<file path="src/rtl/vending_pkg.sv">
// Shared types and constants for the vending machine front end and its coin conditioner.
package vending_pkg;

    typedef enum logic [1:0] {
        COIN_NICKEL  = 2'd0,
        COIN_DIME    = 2'd1,
        COIN_QUARTER = 2'd2
    } coin_t;

    localparam int unsigned VALUE_NICKEL  = 5;
    localparam int unsigned VALUE_DIME    = 10;
    localparam int unsigned VALUE_QUARTER = 25;

    typedef enum logic [1:0] {
        IDLE   = 2'd0,
        COIN   = 2'd1,
        REFUND = 2'd2
    } presenter_state_t;

    // One-hot presentation vector ordered {quarter, dime, nickel}.
    function automatic logic [2:0] coin_onehot(input coin_t c);
        logic [2:0] v;
        v = 3'b000;
        case (c)
            COIN_NICKEL:  v = 3'b001;
            COIN_DIME:    v = 3'b010;
            COIN_QUARTER: v = 3'b100;
            default:      v = 3'b000;
        endcase
        return v;
    endfunction

endpackage

</file>
<file path="src/rtl/coin_debouncer.sv">
// Two-flop synchronizer plus stability-count debouncer; emits a one-cycle pulse on each
// accepted rising level change, registered together with the debounced state update.
module coin_debouncer #(
    parameter int DEBOUNCE_CYCLES = 4
) (
    input  logic clk,
    input  logic reset,
    input  logic i_raw,
    output logic o_rise
);

    localparam int CW = $clog2(DEBOUNCE_CYCLES + 1);
    localparam logic [CW-1:0] LAST = CW'(DEBOUNCE_CYCLES - 1);

    logic          r_sync1;
    logic          r_sync2;
    logic          r_state;
    logic          r_rise;
    logic [CW-1:0] r_cnt;

    always_ff @(posedge clk or posedge reset) begin
        if (reset) begin
            r_sync1 <= 1'b0;
            r_sync2 <= 1'b0;
            r_state <= 1'b0;
            r_rise  <= 1'b0;
            r_cnt   <= '0;
        end else begin
            r_sync1 <= i_raw;
            r_sync2 <= r_sync1;
            r_rise  <= 1'b0;
            if (r_sync2 == r_state) begin
                r_cnt <= '0;
            end else if (r_cnt == LAST) begin
                // This sample is the DEBOUNCE_CYCLES-th consecutive differing one.
                r_state <= r_sync2;
                r_cnt   <= '0;
                r_rise  <= r_sync2;
            end else begin
                r_cnt <= r_cnt + 1'b1;
            end
        end
    end

    assign o_rise = r_rise;

endmodule

</file>
<file path="src/rtl/coin_input_conditioner.sv">
// Debounces coin/refund inputs, queues coins and presents each one (or a refund)
// as a level held for one CPU polling window.
module coin_input_conditioner
    import vending_pkg::*;
#(
    parameter int DEBOUNCE_CYCLES = 4,
    parameter int HOLD_CYCLES     = 16,
    parameter int FIFO_DEPTH      = 4
) (
    input  logic clk,
    input  logic reset,
    input  logic nickel_raw,
    input  logic dime_raw,
    input  logic quarter_raw,
    input  logic refund_raw,
    output logic nickel,
    output logic dime,
    output logic quarter,
    output logic refund,
    output logic busy,
    output logic overflow
);

    localparam int AW = $clog2(FIFO_DEPTH);
    localparam int HW = $clog2(HOLD_CYCLES);
    localparam logic [HW-1:0] HOLD_LOAD = HW'(HOLD_CYCLES - 1);

    logic [3:0]       w_raw;
    logic [3:0]       w_ev;
    logic [2:0]       w_drain;
    logic             w_push;
    coin_t            w_push_coin;
    logic             w_full;
    logic             w_empty;
    logic             w_pop;
    logic             w_go_refund;

    logic [2:0]       r_pend;
    logic             r_refund_pend;
    logic             r_overflow;
    logic             r_busy;
    logic [AW:0]      r_wr_ptr;
    logic [AW:0]      r_rd_ptr;
    coin_t            r_fifo [FIFO_DEPTH];
    presenter_state_t r_state;
    logic [HW-1:0]    r_hold;
    logic [2:0]       r_coin_oh;
    logic             r_refund;

    assign w_raw = {refund_raw, quarter_raw, dime_raw, nickel_raw};

    coin_debouncer #(.DEBOUNCE_CYCLES(DEBOUNCE_CYCLES)) u_deb [3:0] (
        .clk    (clk),
        .reset  (reset),
        .i_raw  (w_raw),
        .o_rise (w_ev)
    );

    assign w_empty = (r_wr_ptr == r_rd_ptr);
    assign w_full  = (r_wr_ptr[AW] != r_rd_ptr[AW]) &&
                     (r_wr_ptr[AW-1:0] == r_rd_ptr[AW-1:0]);

    // Fixed-priority arbiter: quarter > dime > nickel, one coin per cycle.
    always_comb begin
        w_drain     = 3'b000;
        w_push      = 1'b0;
        w_push_coin = COIN_NICKEL;
        if (!w_full) begin
            if (r_pend[COIN_QUARTER]) begin
                w_drain[COIN_QUARTER] = 1'b1;
                w_push      = 1'b1;
                w_push_coin = COIN_QUARTER;
            end else if (r_pend[COIN_DIME]) begin
                w_drain[COIN_DIME] = 1'b1;
                w_push      = 1'b1;
                w_push_coin = COIN_DIME;
            end else if (r_pend[COIN_NICKEL]) begin
                w_drain[COIN_NICKEL] = 1'b1;
                w_push      = 1'b1;
                w_push_coin = COIN_NICKEL;
            end
        end
    end

    assign w_pop       = (r_state == IDLE) && !w_empty;
    assign w_go_refund = (r_state == IDLE) && w_empty && (r_pend == 3'b000) && r_refund_pend;

    always_ff @(posedge clk) begin
        if (w_push) r_fifo[r_wr_ptr[AW-1:0]] <= w_push_coin;
    end

    always_ff @(posedge clk or posedge reset) begin
        if (reset) begin
            r_pend        <= 3'b000;
            r_refund_pend <= 1'b0;
            r_overflow    <= 1'b0;
            r_busy        <= 1'b0;
            r_wr_ptr      <= '0;
            r_rd_ptr      <= '0;
            r_state       <= IDLE;
            r_hold        <= '0;
            r_coin_oh     <= 3'b000;
            r_refund      <= 1'b0;
        end else begin
            // A same-cycle event on a draining bit re-arms it rather than overflowing.
            r_pend        <= w_ev[2:0] | (r_pend & ~w_drain);
            r_overflow    <= |(w_ev[2:0] & r_pend & ~w_drain);
            r_refund_pend <= w_ev[3] | (r_refund_pend & ~w_go_refund);
            r_busy        <= (r_state != IDLE) || !w_empty || (r_pend != 3'b000) || r_refund_pend;
            if (w_push) r_wr_ptr <= r_wr_ptr + 1'b1;
            if (w_pop)  r_rd_ptr <= r_rd_ptr + 1'b1;

            case (r_state)
                IDLE: begin
                    if (w_pop) begin
                        r_state   <= COIN;
                        r_hold    <= HOLD_LOAD;
                        r_coin_oh <= coin_onehot(r_fifo[r_rd_ptr[AW-1:0]]);
                    end else if (w_go_refund) begin
                        r_state  <= REFUND;
                        r_hold   <= HOLD_LOAD;
                        r_refund <= 1'b1;
                    end
                end
                COIN, REFUND: begin
                    if (r_hold == '0) begin
                        r_state   <= IDLE;
                        r_coin_oh <= 3'b000;
                        r_refund  <= 1'b0;
                    end else begin
                        r_hold <= r_hold - 1'b1;
                    end
                end
                default: begin
                    r_state   <= IDLE;
                    r_coin_oh <= 3'b000;
                    r_refund  <= 1'b0;
                end
            endcase
        end
    end

    assign nickel   = r_coin_oh[0];
    assign dime     = r_coin_oh[1];
    assign quarter  = r_coin_oh[2];
    assign refund   = r_refund;
    assign busy     = r_busy;
    assign overflow = r_overflow;

endmodule

</file>
<file path="config.mk">
export PLATFORM = ihp-sg13g2
export DESIGN_NAME = coin_input_conditioner
export DESIGN_NICKNAME = d
export VERILOG_FILES = /design/src/rtl/vending_pkg.sv /design/src/rtl/coin_debouncer.sv /design/src/rtl/coin_input_conditioner.sv
export SDC_FILE = /design/constraint.sdc
export NUM_CORES = 1
export LEC_CHECK = 0
export BUFFER_PORTS_ARGS = -buffer_cell sg13g2_buf_2
export CORE_MARGIN = 25
export CORE_UTILIZATION = 29
export CTS_CLUSTER_SIZE = 6
export DETAILED_ROUTE_END_ITERATION = 6
export PLACE_DENSITY = 0.53
export SLEW_MARGIN = 20
export SYNTH_ARGS = -nofsm -noshare
export SYNTH_HDL_FRONTEND = slang
export SYNTH_HIERARCHICAL = 1
export SYNTH_SLANG_ARGS = --single-unit
</file>
<file path="constraint.sdc">
create_clock -name clk -period 1.3 [get_ports clk]
set_input_delay 0.065 -clock clk [delete_from_list [all_inputs] [get_ports clk]]
set_output_delay 0.065 -clock clk [all_outputs]
set_load 0.02 [all_outputs]
</file>
<file path="ihp-sg13g2_excerpts/config.mk">
# Excerpt of ihp-sg13g2/config.mk
# The design's config.mk overrides what is set with ?=.
export DONT_USE_CELLS += \
sg13g2_lgcp_1 \
sg13g2_sighold \
sg13g2_slgcp_1 \
sg13g2_dfrbp_2
export IO_PLACER_V ?= Metal2
export IO_PLACER_H ?= Metal3
export CORE_MARGIN ?= 17.5
export PLACE_DENSITY ?= 0.65
export MIN_ROUTING_LAYER    ?= Metal2
export MAX_ROUTING_LAYER    ?= Metal5
</file>
<file path="ihp-sg13g2_excerpts/tech.lef">
# Excerpt of ihp-sg13g2/lef/sg13g2_tech.lef
LAYER Metal2
  TYPE ROUTING ;
  DIRECTION VERTICAL ;
  PITCH 0.48 ;
  WIDTH 0.20 ;
END Metal2
LAYER Metal3
  TYPE ROUTING ;
  DIRECTION HORIZONTAL ;
  PITCH 0.42 ;
  WIDTH 0.20 ;
END Metal3
LAYER Metal4
  TYPE ROUTING ;
  DIRECTION VERTICAL ;
  PITCH 0.48 ;
  WIDTH 0.20 ;
END Metal4
LAYER Metal5
  TYPE ROUTING ;
  DIRECTION HORIZONTAL ;
  PITCH 0.42 ;
  WIDTH 0.20 ;
END Metal5
# Excerpt of ihp-sg13g2/lef/sg13g2_stdcell.lef
SITE CoreSite
  CLASS CORE ;
  SIZE 0.48 BY 3.78 ;
END CoreSite
</file>
<file path="ihp-sg13g2_excerpts/setRC.tcl">
# Excerpt of ihp-sg13g2/setRC.tcl
# kohm/um and pF/um, for estimates until the routed wires are extracted.
set_layer_rc -layer Metal2 -resistance 2.53519E-03 -capacitance 1.69121E-04
set_layer_rc -layer Metal3 -resistance 1.54329E-03 -capacitance 1.82832E-04
set_layer_rc -layer Metal4 -resistance 6.31424E-04 -capacitance 1.66454E-04
set_layer_rc -layer Metal5 -resistance 6.84051E-04 -capacitance 8.57431E-05
set_wire_rc -signal -resistance 2.07259E-03 -capacitance 1.73072E-04
set_wire_rc -clock -resistance 2.48603E-03 -capacitance 1.44812E-04
</file>
<file path="ihp-sg13g2_excerpts/cells.lib">
/* Parts of the Liberty data used for synthesis and timing (excerpt, values as in the source). It
   holds, for a selection of cell families, the type with the most total area after synthesis (run
   1). It also covers part of the worst setup path after synthesis (run 1). Delay tables are given
   for some arcs of that path, cut to the rows and columns near its slews and loads. Where several
   tables fit an arc's edges, the slowest sets its delay; tables that set no delay on this path are
   left out. Everything else is left out. */
/* ihp-sg13g2/lib/sg13g2_stdcell_typ_1p20V_25C.lib */
library (sg13g2_stdcell_typ_1p20V_25C) {
  delay_model : table_lookup;
  capacitive_load_unit (1,pf);
  leakage_power_unit : "1pW";
  time_unit : "1ns";
  voltage_unit : "1V";
  nom_temperature : 25;
  nom_voltage : 1.2;
  operating_conditions (sg13g2_stdcell_typ_1p20V_25C) {
    process : 1;
    temperature : 25;
    voltage : 1.2;
  }
  lu_table_template (TIMING_DELAY_7x7ds1) {
    variable_1 : input_net_transition;
    variable_2 : total_output_net_capacitance;
  }
  cell (sg13g2_and3_2) {
    area : 12.7008;
    pin (X) {
      direction : "output";
      function : "(A*B*C)";
      timing () {
        related_pin : "B";
        timing_sense : positive_unate;
        timing_type : combinational;
        cell_fall (TIMING_DELAY_7x7ds1) {
          index_1 ("0.0186, 0.0966, 0.174");
          index_2 ("0.001, 0.0468");
          values ( \
            "0.078297, 0.144475", \
            "0.118345, 0.185315", \
            "0.146979, 0.216022" \
          );
        }
      }
    }
    pin (A) {
      direction : "input";
      capacitance : 0.00255446;
    }
    pin (B) {
      direction : "input";
      capacitance : 0.00252396;
    }
    pin (C) {
      direction : "input";
      capacitance : 0.00252784;
    }
  }
  cell (sg13g2_buf_8) {
    area : 23.5872;
    pin (X) {
      direction : "output";
      function : "A";
      timing () {
        related_pin : "A";
        timing_sense : positive_unate;
        timing_type : combinational;
        cell_fall (TIMING_DELAY_7x7ds1) {
          index_1 ("0.0186, 0.0966, 0.174");
          index_2 ("0.001, 0.1872");
          values ( \
            "0.0630408, 0.128584", \
            "0.100198, 0.166951", \
            "0.124937, 0.193854" \
          );
        }
      }
    }
    pin (A) {
      direction : "input";
      capacitance : 0.00856578;
    }
  }
  cell (sg13g2_dfrbpq_1) {
    area : 48.9888;
    cell_leakage_power : 510.516;
    pin (Q) {
      direction : "output";
      function : "IQ";
      timing () {
        related_pin : "CLK";
        timing_sense : non_unate;
        timing_type : rising_edge;
        cell_fall (TIMING_DELAY_7x7ds1) {
          index_1 ("0.0186, 0.0966");
          index_2 ("0.001, 0.0234");
          values ( \
            "0.154285, 0.209118", \
            "0.191894, 0.246853" \
          );
        }
      }
    }
    pin (CLK) {
      direction : "input";
      capacitance : 0.00276968;
    }
    pin (D) {
      direction : "input";
      capacitance : 0.00141962;
    }
    pin (RESET_B) {
      direction : "input";
      capacitance : 0.00508666;
    }
    ff (IQ,IQN) {
      clear : "RESET_B'";
      clocked_on : "CLK";
      next_state : "D";
    }
  }
  cell (sg13g2_inv_1) {
    area : 5.4432;
    cell_leakage_power : 63.0032;
    pin (Y) {
      direction : "output";
      function : "!(A)";
    }
    pin (A) {
      direction : "input";
      capacitance : 0.00286745;
    }
  }
  cell (sg13g2_mux2_1) {
    area : 18.144;
    cell_leakage_power : 246.339;
    pin (X) {
      direction : "output";
      function : "(!S*A0)+(S*A1)";
      timing () {
        related_pin : "S";
        timing_sense : negative_unate;
        timing_type : combinational;
        when : "(A0 * !A1)";
        cell_fall (TIMING_DELAY_7x7ds1) {
          index_1 ("0.0966, 0.174");
          index_2 ("0.001, 0.0234, 0.039");
          values ( \
            "0.171992, 0.237997, 0.274246", \
            "0.193266, 0.259153, 0.295551" \
          );
        }
      }
    }
    pin (A0) {
      direction : "input";
      capacitance : 0.00278055;
    }
    pin (A1) {
      direction : "input";
      capacitance : 0.00288461;
    }
    pin (S) {
      direction : "input";
      capacitance : 0.00505031;
    }
  }
  cell (sg13g2_nor4_2) {
    area : 21.7728;
    pin (Y) {
      direction : "output";
      function : "!(A+B+C+D)";
      timing () {
        related_pin : "C";
        timing_sense : negative_unate;
        timing_type : combinational;
        cell_rise (TIMING_DELAY_7x7ds1) {
          index_1 ("0.0186, 0.0966");
          index_2 ("0.001, 0.0468, 0.078");
          values ( \
            "0.0914896, 0.366506, 0.550948", \
            "0.115165, 0.392629, 0.577629" \
          );
        }
      }
    }
    pin (A) {
      direction : "input";
      capacitance : 0.00575888;
    }
    pin (B) {
      direction : "input";
      capacitance : 0.00571716;
    }
    pin (C) {
      direction : "input";
      capacitance : 0.00567206;
    }
    pin (D) {
      direction : "input";
      capacitance : 0.00553397;
    }
  }
  cell (sg13g2_o21ai_1) {
    area : 9.072;
    cell_leakage_power : 126.64;
    pin (Y) {
      direction : "output";
      function : "!((A1+A2)*B1)";
    }
    pin (A1) {
      direction : "input";
      capacitance : 0.00337155;
    }
    pin (A2) {
      direction : "input";
      capacitance : 0.0033406;
    }
    pin (B1) {
      direction : "input";
      capacitance : 0.00320963;
    }
  }
  cell (sg13g2_xnor2_1) {
    area : 14.5152;
    cell_leakage_power : 194.767;
    pin (Y) {
      direction : "output";
      function : "!(A^B)";
    }
    pin (A) {
      direction : "input";
      capacitance : 0.00562179;
    }
    pin (B) {
      direction : "input";
      capacitance : 0.00508831;
    }
  }
}
</file>
Yosys cells after proc, flatten, opt, wreduce, memory -nomap -nowiden
Memory sizes are Yosys's and may differ from the RTL's. Index checks and enable logic that the tools add are counted. W data, S select, Z words.

Input bits: 6. Register bits after elaboration: 50. Memory bits (writable): 8. Output and inout port bits: 6. Word-level logic and storage cells: 143. Memories kept: 1.

Reduce and logical (&&, ||, !) cells: 26. Equality and inequality tests: 21. Multiplexer cells: 46. $add $sub $neg: 7. Bitwise logic cells: 12.

Memory list: r_fifo (words 4, bits a word 2, rd ports 1, clocked after memory_dff 0, wr ports 1, line coin_input_conditioner.sv:44) `coin_t r_fifo [FIFO_DEPTH];`.

Operators with widths (count): $mux W3 (11); $mux W1 (21); $add A3 B1 Y3 const B (6); $eq A3 B2 Y1 const B (4); $mux W2 (6); $mux W4 (3); $reduce_and A2 Y1 (6); $ne A2 B2 Y1 const B (5); $and A3 B3 Y3 (3); $pmux W3 S3 (1); $pmux W4 S2 (1); $pmux W3 S2 (1); $reduce_and A3 Y1 (2); $logic_and A1 B1 Y1 (5); $not A1 Y1 (5); $eq A1 B1 Y1 (4); $eq A2 B1 Y1 const B (2); $eq A2 B2 Y1 const B (2); $logic_not A2 Y1 (2); $logic_not A4 Y1 (1); $pmux W2 S2 (1); $reduce_bool A2 Y1 (2); $sub A4 B1 Y4 const B (1); $eq A3 B3 Y1 (1); 14 further kinds (16).

Logic depth before layout (Yosys ltp)
Gate-level depths: netlist (run 1).

Word-level depth: 7. Mapped depth: 6. Gate-level depth less buffers: 4.

Hierarchy
Netlist (run 1), hierarchy kept.

By module, submodules not included: coin_input_conditioner (cells an instance 134, seq. area each 1469.7 um^2, times used 1, area an instance 2672.6 um^2); coin_debouncer (cells an instance 19, seq. area each 342.9 um^2, times used 4, area an instance 460.9 um^2).

Worst setup path before layout (run 1)
Ideal clock, no wire load.

Kind: register to register. From: register r_rd_ptr[0]. To: memory r_fifo[2][0] in the netlist's numbering. Data required time: 1.178 ns. Slack: 0.273 ns. Cell stages (with the launch flop): 7. Arrival time: 0.905 ns. Cell sequence: dfrbpq_1 -> buf_8 -> xnor2_1 -> and3_2 -> buf_8 -> nor4_2 -> mux2_1.

Word-level cells in the longest chain between the ends: 5. Elaborated cells on any way between the ends: 6. Those cells by class: eq/ne (1); mux (4); reduce/logical (1).

Ends and longest elaborated chain: start, declared (line coin_input_conditioner.sv:43) `logic [AW:0] r_rd_ptr;`; start signal, assigned (line coin_input_conditioner.sv:111) `if (w_pop) r_rd_ptr <= r_rd_ptr + 1'b1;`; $eq A2 B2 Y1 * (line coin_input_conditioner.sv:61) `(r_wr_ptr[AW-1:0] == r_rd_ptr[AW-1:0]);`; $logic_and A1 B1 Y1 * (line coin_input_conditioner.sv:60) `assign w_full = (r_wr_ptr[AW] != r_rd_ptr[AW]) &&`; $mux W1 (line coin_input_conditioner.sv:68) `if (!w_full) begin`; $mux W1 (line coin_input_conditioner.sv:89) `if (w_push) r_fifo[r_wr_ptr[AW-1:0]] <= w_push_coin;`; $mux W1 (implied by the code) (line coin_input_conditioner.sv:89); end, declared (line coin_input_conditioner.sv:44).

Every way passes the cells marked *; elsewhere a longest branch is shown, timed or not.

Worst setup path in the final report (run 1)
From: register r_rd_ptr[1]. To: memory r_fifo[0][0] in the netlist's numbering.

Same word-level chain as after synthesis.

The excerpt's cells in the synthesized netlist (run 1)
Instances and area: dfrbpq_1 (count 58, total area 2841.4 um^2); xnor2_1 (count 18, total area 261.3 um^2); mux2_1 (count 12, total area 217.7 um^2); o21ai_1 (count 14, total area 127.0 um^2); inv_1 (count 20, total area 108.9 um^2); buf_8 (count 3, total area 70.8 um^2); nor4_2 (count 2, total area 43.5 um^2); and3_2 (count 1, total area 12.7 um^2); types not in the excerpt (22) (count 82, total area 832.8 um^2); all cells (count 210, total area 4516.0 um^2).

Cell delays on the worst setup path before layout (run 1)
Ideal clock, no wire load.

Kind: register to register. Clock arrival at the launching flip-flop: 0.0000 ns.

Arcs: dfrbpq_1 (arc CLK->Q, edge in and out rise->fall, input slew 0.0000 ns, load capacitance 0.0084 pF, arc delay 0.1635 ns, arrival at the output 0.1635 ns); buf_8 (arc A->X, edge in and out fall->fall, input slew 0.0358 ns, load capacitance 0.0298 pF, arc delay 0.0814 ns, arrival at the output 0.2449 ns); xnor2_1 (arc B->Y, edge in and out fall->fall, input slew 0.0272 ns, load capacitance 0.0078 pF, arc delay 0.1034 ns, arrival at the output 0.3483 ns); and3_2 (arc B->X, edge in and out fall->fall, input slew 0.0706 ns, load capacitance 0.0189 pF, arc delay 0.1310 ns, arrival at the output 0.4793 ns); buf_8 (arc A->X, edge in and out fall->fall, input slew 0.0463 ns, load capacitance 0.0353 pF, arc delay 0.0884 ns, arrival at the output 0.5677 ns); nor4_2 (arc C->Y, edge in and out fall->rise, input slew 0.0296 ns, load capacitance 0.0102 pF, arc delay 0.1501 ns, arrival at the output 0.7178 ns); mux2_1 (arc S->X, edge in and out rise->fall, input slew 0.1478 ns, load capacitance 0.0014 pF, arc delay 0.1873 ns, arrival at the output 0.9051 ns).

Arrival time: 0.9051 ns. Data required time: 1.1781 ns. Slack: 0.2730 ns.

==> results of run 1 <==
## worst max-delay path by stage
stage	startpoint	end	slack (ns)	cells past startpoint
2_1_floorplan	r_rd_ptr[0]	r_fifo[2][0]	0.27	6
3_3_place_gp	r_rd_ptr[1]	r_fifo[0][0]	0.22	5
3_5_place_dp	r_rd_ptr[1]	r_fifo[1][0]	0.16	5
4_1_cts	r_rd_ptr[1]	r_fifo[0][0]	0.14	5
5_1_grt	r_rd_ptr[1]	r_fifo[0][0]	0.05	5
6_report	r_rd_ptr[1]	r_fifo[0][0]	0.15	5
## power by group through the flow
stage | registers, µW | logic, µW | clock network [µW]
final | 3410 | 1200 | 1440
after global routing | 3470 | 1360 | 1570
after CTS | 3410 | 1210 | 1480
after detailed placement | 3440 | 1190 | 0
after global placement | 3430 | 1180 | 0
after floorplan | 3390 | 1030 | 0
## cells by family after synthesis
| kind of cell | Yosys count | share of synthesized area |
|---|---|---|
| buffers and inverters | 24 | 0.0418 |
| AO/OA/AOI/OAI | 25 | 0.0538 |
| multiplexers | 14 | 0.0651 |
| XOR/XNOR | 19 | 0.0611 |
| flip-flops | 58 | 0.629 |
| AND/OR/NAND/NOR | 69 | 0.147 |
| other | 1 | 0.00161 |
## synth_stat cells, drive strengths merged
master,instances
tiehi,1
nand4,1
xor2,1
and2,6
buf,4
inv,20
nor2,13
nand3,7
a22oi,1
nand2b,4
nor2b,1
nand2,9
nand3b,4
a21o,4
o21ai,14
nor3,12
and4,1
xnor2,18
and3,1
mux4,2
a21oi,6
dfrbpq,58
or4,2
nor4,5
mux2,12
or2,3
## metrics by stage
step            util  cells  total power (µW)  area (µm²)
5_1_grt        0.341    258              6400        5130
6_report       0.341    258              6040        5130
3_3_place_gp   0.309    231              4610        4640
3_5_place_dp   0.309    231              4630        4640
4_1_cts        0.341    258              6110        5130
2_1_floorplan      -    217              4410        4570
## registers in the layout, indices dropped and copies added, names as in the netlist, 2 cells and up
name	flops
u_deb/r_cnt	12
r_fifo	8
r_hold	4
u_deb/o_rise	4
u_deb/r_state	4
u_deb/r_sync1	4
u_deb/r_sync2	4
r_coin_oh	3
r_pend	3
r_rd_ptr	3
r_wr_ptr	3
r_state	2
## area by class of cell
type | instances | share of cell area
clock buffers | 17 | 0.0764
clock inverters | 6 | 0.00636
inverters | 20 | 0.0212
multi-input cells | 127 | 0.288
flip-flops and latches | 58 | 0.554
tie cells | 8 | 0.0113
repair buffers | 22 | 0.0431
## routing by layer
| layer | part of all wire | wire (µm) | vias to the layer above | global-route usage |
|---|---|---|---|---|
| Metal1 | - | - | 841 | - |
| Metal2 | 0.52 | 2950 | 679 | 0.0681 |
| Metal3 | 0.47 | 2700 | 9 | 0.0513 |
| Metal4 | 0.0067 | 38 | 0 | 0 |
| Metal5 | 0 | 0 | - | 0 |
## layout by cell type (no fill, tap or decap), types with 3 or more instances in the layout
cell type      instances
o21ai_1               14
buf_8                 16
nand2b_1               4
a21oi_1                6
or2_1                  3
nand3_1                7
inv_1                 26
nor3_1                11
dfrbpq_1              58
nand3b_1               4
mux2_1                12
buf_2                 14
dlygate4sd3_1          4
nor4_1                 3
tiehi                  8
buf_1                  4
nand2_1                9
xnor2_1               18
and2_1                 6
nor2_1                12
a21o_1                 4
## worst max-delay path, stage by stage (launching register included)
cell and delay [ns]:
dfrbpq_1 0.25, xnor2_1 0.15, and3_2 0.22, buf_1 0.19, nor3_2 0.09, mux2_1 0.13
==> results.ini, run 1 <==
[run_status]
outcome = complete, but fails checks
failed_checks = fanout limit

[synth]
synth_cell_types = 30
synth_largest_area_cell = dfrbpq_1
syn_inst = 210
syn_area_mm2 = 0.00452
synth_top_cell_area_share = 0.629
yosysSeqAreaShare = 0.629
yosys_warnings = 7
syn_avg_cell_area_um2 = 21.5
ys_ff_latch = 58
synth_area_leaders = dfrbpq_1 63%, xnor2_1 5.8%, mux2_1 4.8%

[finish]
ff_latch_area_mm2 = 0.00284
fillers = 949
final_nets = 260
multi_input_area_mm2 = 0.00148
n_antenna_cell = 0
drive_gt1_frac = 0.143
syn_to_final_growth_pct = 13.7

[route]
antenna_left = 0
drcViolationCount = 0
wl_per_cell_um = 22.1
dr_total_vias = 1529
finalWirelength_mm = 5.69
drt_iter0_drc = 48
drt-pass1-iter-count = 4
vias_per_cell = 5.93

[timing]
rsz0062_at_grt = no
drv_slew = 0
finalHoldViolCount = 0
fin_ws_ns = 0.153
period_minus_slack_ns = 1.15
worst_pin_slew_ns = 0.310
fmax_ghz = 0.872
setup_viol_count_final = 0
finalCritPeriodShare = 0.882
clock_skew_ns = 0.00315
drv_fanout = 1
slew_headroom = 0.876
hold-worst-slack_ns = 0.131
finalSetupTns_ns = 0

[floorplan]
ios = 12
die_w_um = 175
chipHeight_um = 175
coreArea_mm2 = 0.0150
tapCellCount = 0
num_rows = 32
start_util = 0.300
die_area_mm2 = 0.0306

[clocking]
clock_path_buffers = 2
cts-resized-gates = 0
clk_latency_ns = 0.33
clk_pin_slew_ns = 0.03
postCtsSetupBuffers = 0
cts_root_buffer = buf_4
cts_tree = done
h-tree-depth = 4
cts_hold_buffers = 4
numCtsBuffers = 17
cts.sinks = 58

[grt]
grt_max_degree = 17
grt_pass1_wl_mm = 9.95
track_usage = 0.0294
grt_overflow = 0
antenna_found_initial = 0
grt_pass1_vias = 1692

[setup_path]
reg2reg_to = r_fifo[0][0]
arrival_ns = 1.36
r2r-start = r_rd_ptr[1]
cp_max_fo = 8
r2r_slack_ns = 0.15
startpoint_type = register
reg2regPathDepth = 5
cp-end-kind = register
worstSetupPathType = reg2reg
cp.required_ns = 1.51

[power]
seqPwrFrac = 0.564
irDropWorstVdd_mv = 12.9
sw_frac_of_total = 0.231
clockPowerShare = 0.238
combPwrFrac = 0.198
p_int_uw = 4640
power_density_mw_per_mm2 = 1180
p_sw_uw = 1400
p_leak_uw = 0.648

[place]
io_buffers = 11
gp_congestion = 0.477
dp.final_hpwl_mm = 3.96
post-place-ws_ns = 0.159

[min_path]
hp-class = in2async

[run]
timing.max_cap.violations = 0

(Power assumes the default switching activity.)
==> run 2: changes to the inputs <==
--- a/config.mk
+++ b/config.mk
@@ -11,6 +11,7 @@
 export CTS_CLUSTER_SIZE = 6
 export DETAILED_ROUTE_END_ITERATION = 6
 export PLACE_DENSITY = 0.53
+export SETUP_SLACK_MARGIN = 0.5
 export SLEW_MARGIN = 20
 export SYNTH_ARGS = -nofsm -noshare
 export SYNTH_HDL_FRONTEND = slang
==> run 2 against run 1 <==
Effect of this change:
- the run still ends with fanout limit unresolved
- routed wire length increased by 8.3%
- largest power group unchanged
- via count up 5.7%
- largest cell class unchanged
- worst setup slack improved by 0.14 ns
- cell area grew 7.3%
==> results.ini, run 2 (synthesized netlist as in run 1, its figures left out) <==
[finish]
regMostFlops = u_deb/r_cnt  ; unchanged
drive_gt1_frac = 0.207  ; was 0.143
largest_register_ff_count = 12  ; unchanged
final_nets = 278  ; was 260
post-route-util = 0.366  ; was 0.341
instances_no_fill = 285  ; was 258
final_cell_mix = 51 x dfrbpq_1, 26 x inv_1, 24 x buf_1  ; was 58 x dfrbpq_1, 26 x inv_1, 18 x xnor2_1
final_common_cell = dfrbpq_1  ; unchanged
fillers = 944  ; was 949
n_antenna_cell = 0  ; unchanged
syn_to_final_growth_pct = 21.9  ; was 13.7%

[place]
dp.final_hpwl_mm = 4.14  ; was 3.96 mm
gp_congestion = 0.478  ; was 0.477
post-place-ws_ns = 0.195  ; was 0.159 ns
dp_cells = 231  ; unchanged
io_buffers = 11  ; unchanged

[power]
power_density_mw_per_mm2 = 1200  ; was 1180 mW/mm²
p_leak_uw = 0.628  ; was 0.648 µW
irDropWorstVdd_mv = 9.99  ; was 12.9 mV

[run_status]
failed_checks = fanout limit  ; unchanged
outcome = complete, but fails checks  ; unchanged

[clocking]
clk_pin_slew_ns = 0.03  ; about the same
cts.sinks = 58  ; unchanged
cts_tree = done  ; unchanged
numCtsBuffers = 17  ; unchanged
h-tree-depth = 4  ; unchanged
cts_root_buffer = buf_4  ; unchanged
clock_path_buffers = 2  ; unchanged
clk_latency_ns = 0.33  ; about the same

[route]
wl_per_cell_um = 21.6  ; was 22.1 µm
vias_per_cell = 5.67  ; was 5.93
antenna_left = 0  ; unchanged
finalWirelength_mm = 6.17  ; was 5.69 mm
drcViolationCount = 0  ; unchanged
drt_iter0_drc = 68  ; was 48
dr_total_vias = 1616  ; was 1529
drt-pass1-iter-count = 4  ; unchanged

[grt]
antenna_found_initial = 0  ; unchanged
grt_pass1_vias = 1720  ; was 1692
grt_pass1_wl_mm = 10.2  ; was 9.95 mm
grt_overflow = 0  ; unchanged
track_usage = 0.0300  ; was 0.0294
grt_max_degree = 17  ; unchanged

[timing]
slew_headroom = 0.912  ; was 0.876
drv_fanout = 1  ; unchanged
fmax_ghz = 0.995  ; was 0.872 GHz
clock_skew_ns = 0.00502  ; was 0.00315 ns
hold-worst-slack_ns = 0.137  ; was 0.131 ns
finalSetupTns_ns = 0  ; unchanged
worst_pin_slew_ns = 0.219  ; was 0.310 ns
setup_viol_count_final = 0  ; unchanged
fin_ws_ns = 0.295  ; was 0.153 ns
finalHoldViolCount = 0  ; unchanged
period_minus_slack_ns = 1.00  ; was 1.15 ns
rsz0062_at_grt = yes  ; was no
drv_slew = 0  ; unchanged
finalCritPeriodShare = 0.773  ; was 0.882

[setup_path]
cp_max_fo = 6  ; was 8
worstSetupPathType = reg2reg  ; unchanged
arrival_ns = 1.21  ; was 1.36 ns
startpoint_type = register  ; unchanged
cp.required_ns = 1.51  ; about the same
cp-end-kind = register  ; unchanged

[floorplan]
start_util = 0.300  ; unchanged
num_rows = 32  ; unchanged
tapCellCount = 0  ; unchanged
ios = 12  ; unchanged
die_w_um = 175  ; unchanged
chipHeight_um = 175  ; unchanged
die_area_mm2 = 0.0306  ; unchanged
coreArea_mm2 = 0.0150  ; unchanged

[min_path]
hp-class = in2async  ; unchanged

[run]
timing.max_cap.violations = 0  ; unchanged

[run 2: cell types whose count changed in the layout (fill, tap and decap cells not counted), sizes merged]
cell  change
buf      +27
[run 2: path summary, 6_finish.rpt]
| kind | from | endpoint | slack, ns | cells past startpoint |
|---|---|---|---|---|
| worst max-delay path | r_wr_ptr[0] | r_fifo[3][0] | 0.30 | 4 |
| worst min-delay path | reset | u_deb[0]/r_cnt[2] | 0.14 | 2 |
| worst max register to register | r_wr_ptr[0] | r_fifo[3][0] | 0.30 | 4 |
| worst min register to register | u_deb[3]/r_sync1 | u_deb[3]/r_sync2 | 0.19 | 0 |
| max in group asynchronous | reset | r_state[1] | 0.85 | 3 |
| min in group clk | u_deb[3]/r_sync1 | u_deb[3]/r_sync2 | 0.19 | 0 |
[run 2: worst max-delay path, cell delays in order, from the launching register on]
cell and delay, ns:
dfrbpq_2 0.20, xnor2_1 0.11, and3_2 0.15, or4_1 0.27
mux2_1 0.16
[run 2: layout make-up]
type	instances	area, µm²	area share
clock buffer	26	457	0.0830
clock inverter	6	32.7	0.00593
inverter	20	109	0.0198
tie	8	58.1	0.0105
sequential	58	2850	0.518
timing repair buffer	40	470	0.0853
multi-input combinational	127	1530	0.277
[run 2: what timing repair did]
| item | CTS | global route |
|---|---|---|
| hold endpoints to repair | 4 | 0 |
| gates resized for setup | 17 | 9 |
| hold buffers | 4 | 0 |
| pin swaps | 12 | 13 |
| setup buffers | 14 | 4 |
| setup endpoints to repair | 30 | 30 |
[run 2: power breakdown]
part           switching (µW)  internal (µW)
Sequential                275           3130
Combinational             750            894
Clock                     539           1020
[run 2: metal layers]
| layer | wire length, µm | vias up | GRT usage |
|---|---|---|---|
| Metal2 | 3410 | 708 | 0.0735 |
| Metal5 | 0 | - | 0 |
| Metal4 | 55 | 0 | 0 |
| Metal1 | - | 891 | - |
| Metal3 | 2710 | 17 | 0.0492 |
[run 2: per-stage QoR]
step | total power, µW | cell area (µm²)
6_report | 6610 | 5510
3_5_place_dp | 4650 | 4650
4_1_cts | 6500 | 5420
3_3_place_gp | 4630 | 4650
5_1_grt | 6950 | 5510
2_1_floorplan | 4450 | 4600
==> run 3: changes to the inputs <==
--- a/config.mk
+++ b/config.mk
@@ -10,7 +10,7 @@
 export CORE_UTILIZATION = 29
 export CTS_CLUSTER_SIZE = 6
 export DETAILED_ROUTE_END_ITERATION = 6
-export PLACE_DENSITY = 0.53
+export PLACE_DENSITY = 0.54
 export SETUP_SLACK_MARGIN = 0.5
 export SLEW_MARGIN = 20
 export SYNTH_ARGS = -nofsm -noshare
==> constraint.sdc (replaced) <==
create_clock -name clk -period 0.9 [get_ports clk]
set_input_delay 0.045 -clock clk [delete_from_list [all_inputs] [get_ports clk]]
set_output_delay 0.045 -clock clk [all_outputs]
set_load 0.02 [all_outputs]
==> run 3 against run 2 <==
Effect of this change:
- the run ends with fanout limit, setup timing unresolved
- core utilization rose by 2.7 points
- critical path depth rose by 1
- total power rose by 51%
- clock skew barely moved
- routed wire length rose by 10%
- count of clock-buffer cells in the layout fell by 4
- via count rose by 5.3%
- non-clock buffer count rose by 37
- worst hold slack got worse by 0.087 ns
- cell area rose by 7.4%
- largest power group unchanged
- highest routed layer unchanged
==> results.ini, run 3 (synthesized netlist as in run 1, its figures left out) <==
[run_status]
outcome = complete, but fails checks  ; unchanged
failed_checks = fanout limit, setup timing  ; was fanout limit

[place]
dp_cells = 253  ; was 231
gp_congestion = 0.478  ; about the same
io_buffers = 11  ; unchanged
dp.final_hpwl_mm = 4.24  ; was 4.14 mm
post-place-ws_ns = -0.0738  ; was 0.195 ns

[grt]
grt_max_degree = 17  ; unchanged
grt_overflow = 0  ; unchanged
antenna_found_initial = 0  ; unchanged
grt_pass1_vias = 1933  ; was 1720
track_usage = 0.0325  ; was 0.0300
grt_pass1_wl_mm = 11.3  ; was 10.2 mm

[route]
wl_per_cell_um = 21.4  ; was 21.6 µm
metal3_length_mm = 2.87  ; was 2.71 mm
dr_total_vias = 1702  ; was 1616
antenna_left = 0  ; unchanged
finalWirelength_mm = 6.80  ; was 6.17 mm
drt-pass1-iter-count = 4  ; unchanged
metal2Wirelength_mm = 3.83  ; was 3.41 mm
drt_iter0_drc = 84  ; was 68
vias_per_cell = 5.35  ; was 5.67
metal4_length_um = 100  ; was 55 µm
drcViolationCount = 0  ; unchanged

[finish]
final_common_cell = buf_1  ; was dfrbpq_1
final_nets = 315  ; was 278
instances_no_fill = 318  ; was 285
multi_input_area_mm2 = 0.00154  ; was 0.00153 mm²
final_cell_mix = 50 x buf_1, 32 x dfrbpq_1, 30 x buf_8  ; was 51 x dfrbpq_1, 26 x inv_1, 24 x buf_1
fillers = 914  ; was 944
drive_gt1_frac = 0.289  ; was 0.207
n_antenna_cell = 0  ; unchanged
largest_register_ff_count = 12  ; unchanged
ff_latch_area_mm2 = 0.00289  ; was 0.00285 mm²
regMostFlops = u_deb/r_cnt  ; unchanged
syn_to_final_growth_pct = 31.0  ; was 21.9%

[setup_path]
r2r_slack_ns = -0.11  ; was 0.30 ns
endpoint = refund  ; was r_fifo[3][0]
worstSetupPathType = reg2reg  ; unchanged
reg2reg_to = refund  ; was r_fifo[3][0]
reg2regPathDepth = 5  ; was 4
cp-end-kind = register  ; unchanged
cp.required_ns = 1.10  ; was 1.51 ns
arrival_ns = 1.20  ; was 1.21 ns
r2r-start = r_wr_ptr[1]  ; was r_wr_ptr[0]
startpoint_type = register  ; unchanged
cp_max_fo = 8  ; was 6
critPathLaunch = r_wr_ptr[1]  ; was r_wr_ptr[0]

[clocking]
cts_root_buffer = buf_4  ; unchanged
h-tree-depth = 4  ; unchanged
numCtsBuffers = 17  ; unchanged
cts_tree = done  ; unchanged
clk_latency_ns = 0.33  ; about the same
cts.sinks = 58  ; unchanged
clk_pin_slew_ns = 0.03  ; about the same
clock_path_buffers = 2  ; unchanged

[timing]
worst_pin_slew_ns = 0.249  ; was 0.219 ns
period_minus_slack_ns = 1.01  ; was 1.00 ns
finalCritPeriodShare = 1.12  ; was 0.773
rsz0062_at_grt = yes  ; unchanged
fin_ws_ns = -0.107  ; was 0.295 ns
slew_headroom = 0.901  ; was 0.912
setup_viol_count_final = 26  ; was 0
drv_fanout = 1  ; unchanged
clock_skew_ns = 0.00494  ; was 0.00502 ns
drv_slew = 0  ; unchanged
finalHoldViolCount = 0  ; unchanged
fmax_ghz = 0.993  ; was 0.995 GHz

[min_path]
hp-class = in2async  ; unchanged

[floorplan]
die_w_um = 175  ; unchanged
chipHeight_um = 175  ; unchanged
ios = 12  ; unchanged
coreArea_mm2 = 0.0150  ; unchanged
tapCellCount = 0  ; unchanged
start_util = 0.300  ; unchanged
num_rows = 32  ; unchanged
die_area_mm2 = 0.0306  ; unchanged

[power]
p_leak_uw = 0.613  ; was 0.628 µW
irDropWorstVdd_mv = 24.7  ; was 9.99 mV
power_density_mw_per_mm2 = 1680  ; was 1200 mW/mm²

[run]
timing.max_cap.violations = 0  ; unchanged

==> run 3: worst min path at each step <==
stage | to | from | slack, ns | depth (start not counted)
3_3_place_gp | u_deb[1]/r_sync1 | dime_raw | 0.14 | 1
4_1_cts | r_pend[1] | reset | 0.05 | 2
5_1_grt | r_pend[2] | reset | 0.06 | 2
2_1_floorplan | u_deb[0]/r_sync1 | nickel_raw | 0.08 | 0
6_report | r_pend[1] | reset | 0.05 | 2
3_5_place_dp | u_deb[2]/r_sync1 | quarter_raw | 0.14 | 1
==> run 3: critical path, stage by stage, from the launching register on <==
cell	delay (ns)
dfrbpq_1	0.19
xnor2_1	0.09
buf_1	0.09
and4_2	0.25
nand3_1	0.17
nand2_1	0.08
==> run 3: layout make-up <==
| cell class | count | area share |
|---|---|---|
| flip-flops and latches | 58 | 0.488 |
| multi-input cells | 127 | 0.260 |
| repair buffers | 77 | 0.144 |
| clock buffers | 22 | 0.0724 |
| inverters | 20 | 0.0193 |
| tie cells | 8 | 0.00981 |
| clock inverters | 6 | 0.00552 |
==> run 3: stage by stage <==
step	util	setup TNS (ns)	instance area [µm²]	hold WS, ns	total power (µW)
after CTS	0.386	-0.962	5800	0.0505	9820
after floorplan	-	-0.428	4610	0.0772	6470
after global routing	0.393	-3.12	5920	0.0585	10500
after global placement	0.323	-0.806	4860	0.136	7040
after detailed placement	0.323	-0.843	4860	0.136	7030
final	0.393	-1.26	5920	0.0509	9960
==> run 3: power breakdown <==
part | total (µW) | internal (µW) | switching [µW]
Sequential | 4890 | 4580 | 311
Clock | 2190 | 1420 | 768
Combinational | 2890 | 1580 | 1310
==> run 3: repair_timing <==
item	in CTS	in global routing
hold endpoints to repair	4	0
setup buffers	26	7
resized for setup	40	9
hold buffers	4	0
setup endpoints to repair	56	56
pin swaps	25	16
==> run 3: routing by layer <==
| metal | vias up | track usage | share of wire |
|---|---|---|---|
| Metal3 | 14 | 0.0532 | 0.42 |
| Metal2 | 726 | 0.0797 | 0.56 |
| Metal4 | 0 | 0 | 0.015 |
| Metal1 | 962 | - | - |
| Metal5 | - | 0 | 0 |
